## src/rtl/conf_merge_pkg.sv

```systemverilog
// conf_merge_pkg: shared constants and width helper for the N-channel merge
package conf_merge_pkg;
  localparam int ARB_FIXED = 0;
  localparam int ARB_RR    = 1;
  function automatic int safe_clog2(input int v);
    return (v <= 2) ? 1 : $clog2(v);
  endfunction
endpackage

```

## src/rtl/conf_merge_arb.sv

```systemverilog
// conf_merge_arb: fixed-priority or round-robin arbiter over N_CH requests
module conf_merge_arb
  import conf_merge_pkg::*;
#(
  parameter int N_CH = 4,
  localparam int IDX_W = safe_clog2(N_CH)
) (
  input  logic             clk,
  input  logic             rst_n,
  input  logic [N_CH-1:0]  i_req,
  input  logic             i_en,
  input  logic             i_mode,
  output logic             o_gnt_vld,
  output logic [IDX_W-1:0] o_gnt_idx
);
  logic [IDX_W-1:0] r_ptr;
  logic [IDX_W-1:0] w_cand [N_CH];
  for (genvar g = 0; g < N_CH; g++) begin : g_cand
    assign w_cand[g] = i_mode ? IDX_W'((int'(r_ptr) + g) % N_CH) : IDX_W'(g);
  end
  assign o_gnt_vld = i_en & |i_req;
  // candidate with the smallest search offset wins (offset = index in fixed mode)
  always_comb begin
    o_gnt_idx = '0;
    for (int k = N_CH - 1; k >= 0; k--)
      if (i_req[w_cand[k]]) o_gnt_idx = w_cand[k];
  end
  // round-robin pointer moves just past the last granted channel
  always_ff @(posedge clk or negedge rst_n)
    if (!rst_n) r_ptr <= '0;
    else if (o_gnt_vld) r_ptr <= (o_gnt_idx == IDX_W'(N_CH - 1)) ? '0 : o_gnt_idx + 1'b1;
endmodule

```

## src/rtl/conf_merge_n.sv

```systemverilog
// conf_merge_n: arbitrates N drive channels onto one consumer and routes frees back to owners
module conf_merge_n
  import conf_merge_pkg::*;
#(
  parameter int N_CH = 4,
  parameter int DEPTH = 2,
  parameter int ARB_MODE = 1,
  localparam int IDX_W = safe_clog2(N_CH)
) (
  input  logic             clk,
  input  logic             rst_n,
  input  logic [N_CH-1:0]  i_drive,
  output logic [N_CH-1:0]  o_free,
  output logic             o_driveNext,
  output logic [IDX_W-1:0] o_sel,
  input  logic             i_freeNext,
  output logic             o_busy,
  output logic             o_err_overrun,
  output logic             o_err_spurious
);
  localparam int CW = safe_clog2(DEPTH + 1);
  localparam int PW = safe_clog2(DEPTH);
  logic [N_CH-1:0]  r_pend;
  logic [IDX_W-1:0] r_fifo [DEPTH];
  logic [PW-1:0]    r_wr, r_rd;
  logic [CW-1:0]    r_cnt;
  logic             w_gnt_vld, w_pop, w_spur, w_ovr;
  logic [IDX_W-1:0] w_gnt_idx;
  logic [N_CH-1:0]  w_gnt_oh;
  function automatic logic [PW-1:0] nxt(input logic [PW-1:0] p);
    return (p == PW'(DEPTH - 1)) ? '0 : p + 1'b1;
  endfunction
  conf_merge_arb #(.N_CH(N_CH)) u_arb (
    .clk      (clk),
    .rst_n    (rst_n),
    .i_req    (r_pend),
    .i_en     (r_cnt < CW'(DEPTH)),
    .i_mode   (ARB_MODE == ARB_RR),
    .o_gnt_vld(w_gnt_vld),
    .o_gnt_idx(w_gnt_idx)
  );
  assign w_gnt_oh = w_gnt_vld ? (N_CH'(1) << w_gnt_idx) : '0;
  assign w_pop    = i_freeNext & (r_cnt != '0);
  assign w_spur   = i_freeNext & (r_cnt == '0);
  assign w_ovr    = |(i_drive & r_pend & ~w_gnt_oh);
  assign o_busy   = r_cnt != '0;
  // pending set, owner FIFO, outstanding count and registered handshake outputs
  always_ff @(posedge clk or negedge rst_n)
    if (!rst_n) begin
      r_pend <= '0;
      for (int k = 0; k < DEPTH; k++) r_fifo[k] <= '0;
      r_wr <= '0;
      r_rd <= '0;
      r_cnt <= '0;
      o_free <= '0;
      o_driveNext <= 1'b0;
      o_sel <= '0;
      o_err_overrun <= 1'b0;
      o_err_spurious <= 1'b0;
    end else begin
      r_pend <= (r_pend & ~w_gnt_oh) | i_drive;
      if (w_gnt_vld) begin
        r_fifo[r_wr] <= w_gnt_idx;
        r_wr <= nxt(r_wr);
        o_sel <= w_gnt_idx;
      end
      if (w_pop) r_rd <= nxt(r_rd);
      r_cnt <= r_cnt + CW'(w_gnt_vld) - CW'(w_pop);
      o_free <= w_pop ? (N_CH'(1) << r_fifo[r_rd]) : '0;
      o_driveNext <= w_gnt_vld;
      o_err_overrun <= o_err_overrun | w_ovr;
      o_err_spurious <= o_err_spurious | w_spur;
    end
endmodule

```

## config.mk

```make
export PLATFORM = ihp-sg13g2
export DESIGN_NAME = conf_merge_n
export DESIGN_NICKNAME = d
export VERILOG_FILES = /design/src/rtl/conf_merge_pkg.sv /design/src/rtl/conf_merge_arb.sv /design/src/rtl/conf_merge_n.sv
export SDC_FILE = /design/constraint.sdc
export NUM_CORES = 1
export LEC_CHECK = 0
export BUFFER_PORTS_ARGS = -buffer_cell sg13g2_buf_2
export CAP_MARGIN = 20
export CORE_MARGIN = 20
export CORE_UTILIZATION = 50
export DETAILED_ROUTE_END_ITERATION = 16
export PLACE_DENSITY = 0.75
export SETUP_SLACK_MARGIN = 0.4
export SKIP_CTS_REPAIR_TIMING = 1
export SYNTH_ARGS = -nofsm -noshare
export SYNTH_HDL_FRONTEND = slang
export SYNTH_SLANG_ARGS = --single-unit
```

## constraint.sdc

```tcl
create_clock -name clk -period 1.1 [get_ports clk]
set_clock_uncertainty 0.1 [all_clocks]
set_input_delay 0.11 -clock clk [delete_from_list [all_inputs] [get_ports clk]]
set_output_delay 0.11 -clock clk [all_outputs]
set_load 0.01 [all_outputs]
```

; After elaboration in Yosys (flattened, before gate mapping)
; Index checks and enable logic that the tools add are counted.
[classes]
add_sub_neg = 8
magnitude_cmp = 8
eq_ne = 1
shift = 2
muxes = 23
bitwise = 12
n_reduce_logical = 5
[ops]
columns = op, count
row1 = $mux W2, 9
row2 = $and A4 B4 Y4, 3
row3 = $lt A2 B3 Y1 const B, 4
row4 = $bmux W1 S2, 4
row5 = $mux W4, 2
row6 = $reduce_or A4 Y1, 2
row7 = $shl A1 B2 Y4 const A, 2
row8 = $mux W1, 6
row9 = $add A2 B1 Y2 const B, 2
row10 = $add A2 B2 Y2 const B, 2
row11 = $bwmux W4, 1
row12 = $ge A2 B2 Y1 const B, 2
row13 = $not A1 Y2, 2
row14 = $not A4 Y4, 1
row15 = $or A4 B4 Y4, 1
row16 = $and A1 B1 Y1, 3
row17 = $add A1 B1 Y1 const B, 2
row18 = $add A2 B1 Y2, 1
row19 = $demux W2 S1, 1
row20 = $eq A2 B2 Y1 const B, 1
row21 = $logic_not A2 Y1, 1
row22 = $lt A2 B1 Y1 const B, 1
row23 = $lt A2 B2 Y1 const B, 1
row24 = $or A1 B1 Y1, 2
row25 = 3 further kinds, 3
[word_totals]
reg_bits = 23
inputBits = 7
output_inout_bits = 10
word_cells = 71

; Longest topological paths before layout
; Gate-level depths: netlist of the first run.
[logic_depth]
ltp_word = 13
depth_mapped = 6
ltp_nobuf = 5

; Modules after synthesis
; From an unflattened synthesis of the first run, not the netlist that was laid out.
[hier_totals]
cells_unflattened = 135
area_unflattened_um2 = 2295.0
[modules_own_cells]
columns = module, n_inst, cells_per_inst, area_each_um2
row1 = conf_merge_n, 1, 78, 1654.6
row2 = conf_merge_arb, 1, 57, 640.4

; Worst setup path after synthesis of the first run
; OpenSTA, ideal clock, no wires.
[synth_path]
path_type = register -> register
startpoint = reg r_pend[3]
endpoint = reg u_arb.r_ptr[1]
setup_time_ns = 0.129
arrival_time_ns = 0.836
path_slack_ns = 0.035
stages_incl_launch_ff = 7
n_path_buf = 1
synth_period_minus_slack_ns = 1.065
path_cell_list = dfrbpq_1 -> buf_8 -> mux2_2 -> inv_2 -> a221oi_1 -> xnor2_1 -> a21oi_1
[synth_between]
elab_chain_cells = 8
[synth_rtl]
columns = element, line_no
row1 = start: declaration, conf_merge_n.sv:23  ; logic [N_CH-1:0] r_pend;
row2 = start signal: assignment, conf_merge_n.sv:61  ; r_pend <= (r_pend & ~w_gnt_oh) | i_drive;
row3 = $bmux W1 S2, conf_merge_arb.sv:26  ; if (i_req[w_cand[k]]) o_gnt_idx = w_cand[k];
row4 = $mux W1 (implied by the code), conf_merge_arb.sv:26
row5 = $mux W2 (4 in series), conf_merge_arb.sv:26
row6 = $add A2 B1 Y2 / $eq A2 B2 Y1 (equally long branches), conf_merge_arb.sv:31  ; else if (o_gnt_vld) r_ptr <= (o_gnt_idx == IDX_W'(N_CH - 1)) ? '0 : o_gnt_idx + 1'b1;
row7 = $mux W2, conf_merge_arb.sv:31
row8 = end signal: assignment, conf_merge_arb.sv:31
row9 = end: declaration, conf_merge_arb.sv:16  ; logic [IDX_W-1:0] r_ptr;
; Several ways; a longest one is shown, not always the timed one. The select of a mux whose other input is x is not followed.
; A chain may end at the register's enable or synchronous reset.

; Worst setup path in the final report of the first run
[layout_path]
startpoint = reg u_arb.r_ptr[1]
endpoint = reg r_pend[1]
[layout_between]
elab_chain_cells = 12
[layout_rtl]
columns = element, line_no
row1 = $add A2 B2 Y2, conf_merge_arb.sv:19  ; assign w_cand[g] = i_mode ? IDX_W'((int'(r_ptr) + g) % N_CH) : IDX_W'(g);
row2 = $bmux W1 S2, conf_merge_arb.sv:26
row3 = $mux W1 (implied by the code), conf_merge_arb.sv:26
row4 = $mux W2 (3 in series), conf_merge_arb.sv:26
row5 = $mux W2 (*), conf_merge_arb.sv:26
row6 = $shl A1 B2 Y4 (*), conf_merge_n.sv:42  ; assign w_gnt_oh = w_gnt_vld ? (N_CH'(1) << w_gnt_idx) : '0;
row7 = $mux W4 (*), conf_merge_n.sv:42
row8 = $not A4 Y4 (*), conf_merge_n.sv:61
row9 = $and A4 B4 Y4 (*), conf_merge_n.sv:61
row10 = $or A4 B4 Y4 (*), conf_merge_n.sv:61
; Mark *: on every way between the ends. The rest lies on a longest branch, timed or not. The select of a mux whose other input is x is not followed.

==> results of run 1 <==
==> power breakdown <==
group	internal, mW	total, mW	switching (mW)
logic	0.950	1.81	0.858
registers	1.64	1.87	0.233
clock network	0.114	0.303	0.189
==> metrics by stage <==
| step | hold WS (ns) | power [mW] | cells | area, sq um | worst slack (ns) |
|---|---|---|---|---|---|
| after detailed placement | 0.173 | 3.19 | 152 | 2350 | -0.0748 |
| after CTS | -0.0573 | 3.49 | 160 | 2420 | -0.103 |
| after global placement | 0.169 | 3.14 | 152 | 2350 | -0.0108 |
| after floorplan | 0.0838 | 2.84 | 122 | 2170 | 0.0356 |
| final | 0.0228 | 3.98 | 185 | 2800 | -0.00236 |
| after global routing | 0.00550 | 4.24 | 185 | 2800 | -0.104 |
==> layout make-up <==
cell class,instances,share of cell area [%]
clock buffers,7,2.14
clock inverters,1,0.195
inverters,10,2.01
flip-flops and latches,23,40.9
multi-input cells,85,33.4
repair buffers,59,21.3
==> critical path, stage by stage, from the launching register on <==
cell      delay (ns)
dfrbpq_2        0.25
buf_8           0.09
a21oi_2         0.06
nor3_2          0.16
buf_2           0.13
buf_1           0.08
o21ai_1         0.07
nand2b_1        0.05
==> registers in the layout, indices dropped and copies added, names as in the netlist, 2 cells and up <==
| signal | count |
|---|---|
| o_free | 4 |
| r_fifo | 4 |
| r_pend | 4 |
| o_sel | 2 |
| r_cnt | 2 |
| u_arb.r_ptr | 2 |
==> worst max path at each step <==
stage / start / end / slack (ns) / depth (start not counted)
after floorplan: r_pend[3]$_DFF_PN0_ / u_arb.r_ptr[1]$_DFFE_PN0P_ / 0.04 / 6
after global placement: u_arb.r_ptr[0]$_DFFE_PN0P_ / u_arb.r_ptr[1]$_DFFE_PN0P_ / -0.01 / 5
after detailed placement: u_arb.r_ptr[0]$_DFFE_PN0P_ / u_arb.r_ptr[1]$_DFFE_PN0P_ / -0.07 / 5
after CTS: u_arb.r_ptr[1]$_DFFE_PN0P_ / r_fifo[2]$_DFFE_PN0P_ / -0.10 / 5
after global routing: u_arb.r_ptr[1]$_DFFE_PN0P_ / r_pend[1]$_DFF_PN0_ / -0.10 / 7
final: u_arb.r_ptr[1]$_DFFE_PN0P_ / r_pend[1]$_DFF_PN0_ / -0.002 / 7
==> routing by layer <==
layer	GRT usage (%)	up-vias	routed length, microns
Metal1	-	558	-
Metal3	8.13	32	1810
Metal4	0	0	199
Metal2	12.1	490	2240
Metal5	0	-	0
==> Yosys cell counts (2+ instances only) <==
master    number
a21oi_1        7
dfrbpq_1      23
mux2_1         4
nor2_1        11
nor3_1         2
inv_1          9
a221oi_1       2
xor2_1         2
o21ai_1       13
nand2_1        6
xnor2_1        3
a21o_1         2
buf_8          3
nand2b_1       7
nand3_1        6
nand3b_1       2
and2_1         2
a22oi_1        3
nor2b_1        4
==> logic make-up (layout without fill, tap and decap cells) <==
kind of cell	count (synthesis)	in the layout
simple gates	47	47
compound gates	28	28
flops	23	23
buf+inv	14	77
xor+xnor	5	5
mux	5	5
==> impl_metrics.ini, run 1 <==
[outcome]
status = complete, but fails checks
violations = negative setup slack

[clocking]
htreeDepth = 2
clk_pin_slew_ns = 0.09
cts_tree = built
clockBufferDepth = 2
clk_latency_ns = 0.21
cts_buffers = 5
clockRootBuffer = buf_2
clkSinkCount = 23

[detailed_routing]
drt_drc_violations_left = 0
drtIter0Drc = 118
dr.pass1.iters = 4
detail-route-antenna-nets = 0
wire_per_inst_microns = 23.0
vias = 1080
avgViaCountPerCell = 5.84
drt-total-wl_mm = 4.25

[timing]
finalHoldViolCount = 0
rsz0062_at_grt = true
drv_fanout = 0
max-slew-margin-rel_pct = 90.0
slew_violations = 0
fmax_ghz = 0.907
worst_pin_slew_ns = 0.250
tns_ns = -0.00647
finalWorstSetupSlack_ns = -0.00236
period_minus_slack_ns = 1.10
fin_crit_sh_pct = 100
finalSetupViolCount = 3

[cells_and_area]
fill_cells = 173
postLayoutCoreUtil_pct = 70.8
areaGrowthSynthToFinish_pct = 30.4
seq_area_sq_um = 1140
multiInputGateArea_sq_um = 934
most-common-layout-cells = buf_2, buf_1, dfrbpq_1
final_layout_size_suffix_gt1_share_pct = 33.0
antenna_cells = 0
num-nets-final = 191

[placed_design]
portBuffers = 16
hpwl_mm = 2.72
gp_congestion = 0.488

[global_routing]
grt_antenna_before_repair = 0
grt_usage_pct = 4.94
grt_pass1_vias = 1006
overflow = 0
grt_max_degree = 9
grt_pass1_wl_mm = 5.98

[logic_synthesis]
ys_seq_elements = 23
syn_inst = 122
synthMuxAreaShare_pct = 4.31
synthFlopType = dfrbpq_1
synth_comb_area_leader = simple AND/OR/NAND/NOR gates
yosys.area.top_type_share_pct = 52.5
synth-compound-area-share_pct = 13.2
syn_avg_cell_area_sq_um = 17.6
syn_area_sq_um = 2140
synth-simple-area-share_pct = 20.2
synthTopCellsByArea = dfrbpq_1, o21ai_1, nor2_1
synth-seq-area-share_pct = 52.5
synthDistinctLibCells = 30
ys_warn_count = 1
synthXorXnorAreaFrac_pct = 3.38
syn_nets = 129
synth_largest_area_cell = dfrbpq_1

[power]
power.density_nw_per_um2 = 1420
p_leak_nw = 95.7
vdd.ir_drop.worst_uv = 9180

[setup_path]
r2r_cells = 7
worstReg2RegEnd = r_pend[1]$_DFF_PN0_
rrSetupSlack_ns = -0.002
cp-start-kind = flip-flop
path_class = reg2reg
arrival_ns = 1.11
path_max_fanout = 6
critPathRequiredTime_ns = 1.10
crit_path_end_kind = flip-flop
r2r-start = u_arb.r_ptr[1]$_DFFE_PN0P_

[die]
chipHeight_microns = 105
initial_utilization_pct = 54.3
chipWidth_microns = 105
core-area_sq_um = 3950
tap_cells = 0
dieArea_sq_um = 11100
row_count = 16
io_pins = 17

[min_path]
min-delay-path-class = in2async

[run]
maxCapViolCount = 0
Power figures use the tool's default switching activity.
==> inputs of run 2 (changes only) <==
- MAX_ROUTING_LAYER: default -> Metal4
==> impl_metrics.ini, run 2 (synthesis gave the netlist of run 1 again) <==
[outcome]
status = complete, but fails checks
violations = negative setup slack

[placed_design]
place_ws_ns = -0.0748
gp_congestion = 0.601
hpwl_mm = 2.72
portBuffers = 16

[global_routing]
grt_antenna_before_repair = 0
grt_max_degree = 9
grt_pass1_wl_mm = 6.00
grt_usage_pct = 6.91
grt_pass1_vias = 1010
overflow = 0

[setup_path]
crit_path_end_kind = flip-flop
cp-start-kind = flip-flop
path_max_fanout = 6
arrival_ns = 1.11
path_class = reg2reg
critPathRequiredTime_ns = 1.10

[die]
tap_cells = 0
io_pins = 17
initial_utilization_pct = 54.3
chipWidth_microns = 105
row_count = 16
core-area_sq_um = 3950
chipHeight_microns = 105
dieArea_sq_um = 11100

[cells_and_area]
areaGrowthSynthToFinish_pct = 30.4
antenna_cells = 0
most-common-layout-cells = buf_2, buf_1, dfrbpq_1
fill_cells = 173
num-nets-final = 191
final_layout_size_suffix_gt1_share_pct = 33.0
postLayoutCoreUtil_pct = 70.8
top_regs = o_free: 4 flops, r_fifo: 4 flops, r_pend: 4 flops

[clocking]
clockBufferDepth = 2
clk_latency_ns = 0.21
cts_buffers = 5
clockRootBuffer = buf_2
clkSinkCount = 23
clk_pin_slew_ns = 0.09
htreeDepth = 2
cts_tree = built

[detailed_routing]
drt-total-wl_mm = 4.25
drtIter0Drc = 95
drt_drc_violations_left = 0
detail-route-antenna-nets = 0
avgViaCountPerCell = 5.77
wl_metal2_mm = 2.28
dr.pass1.iters = 4
vias = 1067
wire_per_inst_microns = 22.9
wl_metal3_mm = 1.80
wl_metal4_microns = 160

[timing]
finalHoldViolCount = 0
rsz0062_at_grt = true
whs_ns = 0.0274
drv_fanout = 0
finalSetupViolCount = 2
fin_crit_sh_pct = 100
worst_pin_slew_ns = 0.250
finalWorstSetupSlack_ns = -0.00458
slew_violations = 0
fmax_ghz = 0.905
period_minus_slack_ns = 1.10
max-slew-margin-rel_pct = 90.0
tns_ns = -0.00475

[run]
maxCapViolCount = 0

[power]
p_leak_nw = 95.7
power.density_nw_per_um2 = 1420
vdd.ir_drop.worst_uv = 9190
total_power_mw = 3.97

[min_path]
min-delay-path-class = in2async
-- run 2: cell counts in the layout (fill, tap and decap cells not counted) --
Identical to the previous run, type by type.
-- run 2: metal layers --
| layer | global-route usage, % | up-vias | share of wire, % |
|---|---|---|---|
| Metal5 | - | - | 0 |
| Metal4 | 0 | 0 | 3.8 |
| Metal3 | 8.13 | 21 | 42 |
| Metal2 | 12.2 | 488 | 54 |
| Metal1 | - | 558 | - |
-- run 2: metrics by stage --
step / area [sq um] / std cells
after floorplan: 2170 / 122
after global placement: 2350 / 152
after detailed placement: 2350 / 152
after CTS: 2420 / 160
after global routing: 2800 / 185
final: 2800 / 185
-- run 2: worst max-delay path, cell delays in order (launching register included) --
cell and delay, ns:
dfrbpq_2 0.25, nand3_1 0.12, a21oi_2 0.11, nor3_2 0.07, buf_2 0.09, buf_1 0.07, o21ai_1 0.10, nand2b_1 0.08
-- run 2: power by group --
part	total [mW]	switching (mW)	internal (mW)
combinational	1.80	0.853	0.950
clock	0.299	0.185	0.114
sequential	1.87	0.234	1.64
total	3.97	1.27	2.70
-- run 2: path summary, 6_finish.rpt --
check / cells past startpoint / startpoint / slack [ns] / endpoint
max: 7 / u_arb.r_ptr[1]$_DFFE_PN0P_ / -0.005 / r_pend[1]$_DFF_PN0_
min: 1 / rst_n / 0.03 / r_fifo[1]$_DFFE_PN0P_
max reg2reg: 7 / u_arb.r_ptr[1]$_DFFE_PN0P_ / -0.005 / r_pend[1]$_DFF_PN0_
min reg2reg: 1 / r_wr$_DFFE_PN0P_ / 0.21 / r_wr$_DFFE_PN0P_
max in group asynchronous: 2 / rst_n / 0.53 / o_err_spurious$_DFF_PN0_
min in group clk: 3 / i_freeNext / 0.05 / o_err_spurious$_DFF_PN0_
-- run 2: cell type report --
cell class	count	area (sq um)	share of cell area, %
clock buffers	7	59.9	2.14
clock inverters	1	5.44	0.195
inverters	10	56.2	2.01
multi-input cells	85	934	33.4
flip-flops and latches	23	1140	40.9
repair buffers	59	597	21.3
==> inputs of run 3 (changes only) <==
- CORE_MARGIN: 20 -> 24
- PLACE_DENSITY: 0.75 -> 0.72
- clock period: 1.1 -> 1.2 ns (I/O delays scaled with it)
==> impl_metrics.ini, run 3 (synthesis gave the netlist of run 1 again) <==
[outcome]
status = finished, final reports clean

[timing]
finalWorstSetupSlack_ns = 0.0440
max-slew-margin-rel_pct = 89.0
tns_ns = 0
finalSetupViolCount = 0
finalHoldViolCount = 0
fmax_ghz = 0.865
whs_ns = 0.00916
slew_violations = 0
period_minus_slack_ns = 1.16
fin_crit_sh_pct = 96.3
worst_pin_slew_ns = 0.277
drv_fanout = 0
rsz0062_at_grt = true

[placed_design]
gp_congestion = 0.579
place_ws_ns = 0.0446
portBuffers = 16
hpwl_mm = 2.93
place_inst = 145

[cells_and_area]
stdcell_count = 184
most-common-layout-cells = buf_1, buf_2, dfrbpq_1
top_regs = o_free: 4 flops, r_fifo: 4 flops, r_pend: 4 flops
antenna_cells = 0
layout_commonest_cell = buf_1
final_layout_size_suffix_gt1_share_pct = 26.1
areaGrowthSynthToFinish_pct = 26.4
num-nets-final = 190
postLayoutCoreUtil_pct = 68.7

[die]
io_pins = 17
row_count = 16
tap_cells = 0
initial_utilization_pct = 54.3
chipHeight_microns = 113
core-area_sq_um = 3950
dieArea_sq_um = 12900
chipWidth_microns = 113

[detailed_routing]
wire_per_inst_microns = 24.1
vias = 1112
wl_metal2_mm = 2.18
drtIter0Drc = 106
wl_metal3_mm = 1.93
avgViaCountPerCell = 6.04
wl_metal4_microns = 326
drt-total-wl_mm = 4.44
dr.pass1.iters = 4
detail-route-antenna-nets = 0
drt_drc_violations_left = 0

[clocking]
clk_latency_ns = 0.20
htreeDepth = 2
clockRootBuffer = buf_2
clk_pin_slew_ns = 0.07
clockBufferDepth = 2
cts_buffers = 5
clkSinkCount = 23
cts_tree = built

[global_routing]
grt_usage_pct = 6.07
grt_pass1_wl_mm = 6.10
overflow = 0
grt_antenna_before_repair = 0
grt_max_degree = 9
grt_pass1_vias = 953

[run]
maxCapViolCount = 0

[setup_path]
slowest_delay_ns = 0.26
rrSetupSlack_ns = 0.04
path_max_fanout = 8
crit_buf_inv = 3
crit_slowest_cell = dfrbpq_2
path_class = reg2reg
cp-start-kind = flip-flop
cp_cell_sequence = mux2_2 > inv_2 > a221oi_1 > buf_2 > buf_1 > mux2_1
crit_path_end_kind = flip-flop
cp_top_family = flip-flops
arrival_ns = 1.15
critPathRequiredTime_ns = 1.19

[power]
p_leak_nw = 93.6
power.density_nw_per_um2 = 1300
vdd.ir_drop.worst_uv = 23100

[min_path]
min-delay-path-class = in2reg
-- run 3: final timing paths --
path,startpoint,endpoint,cells after the start
worst max-delay path,r_pend[3]$_DFF_PN0_,r_fifo[2]$_DFFE_PN0P_,6
worst min-delay path,i_drive[2],r_pend[2]$_DFF_PN0_,2
worst max register to register,r_pend[3]$_DFF_PN0_,r_fifo[2]$_DFFE_PN0P_,6
worst min register to register,o_err_spurious$_DFF_PN0_,o_err_spurious$_DFF_PN0_,2
max in group asynchronous,rst_n,r_fifo[0]$_DFFE_PN0P_,2
min in group asynchronous,rst_n,r_fifo[2]$_DFFE_PN0P_,2
-- run 3: final cells by class --
| cell class | instances | area (sq um) |
|---|---|---|
| flip-flops and latches | 23 | 1140 |
| repair buffers | 58 | 530 |
| clock buffers | 7 | 59.9 |
| clock inverters | 1 | 5.44 |
| inverters | 10 | 56.2 |
| multi-input cells | 85 | 918 |
| fillers | 194 | 1240 |
-- run 3: routing by layer --
layer	share of wire (%)	global-route usage, %
Metal5	0	-
Metal4	7.3	0.0373
Metal3	44	6.89
Metal2	49	11.0
-- run 3: power by group --
group	total (mW)	switching (mW)	internal, mW
Clock	0.267	0.162	0.104
Combinational	1.54	0.752	0.785
Sequential	1.72	0.223	1.50
-- run 3: worst register-to-register path, stage delays in order, from the launching register on --
cell,delay (ns)
dfrbpq_2,0.26
mux2_2,0.16
inv_2,0.03
a221oi_1,0.19
buf_2,0.15
buf_1,0.07
mux2_1,0.08
-- run 3: through the flow --
stage,instance area [sq um],power (mW)
after floorplan,2170,2.60
after CTS,2380,3.16
after global placement,2310,2.85
after detailed placement,2310,2.89
final,2710,3.52
after global routing,2710,3.73
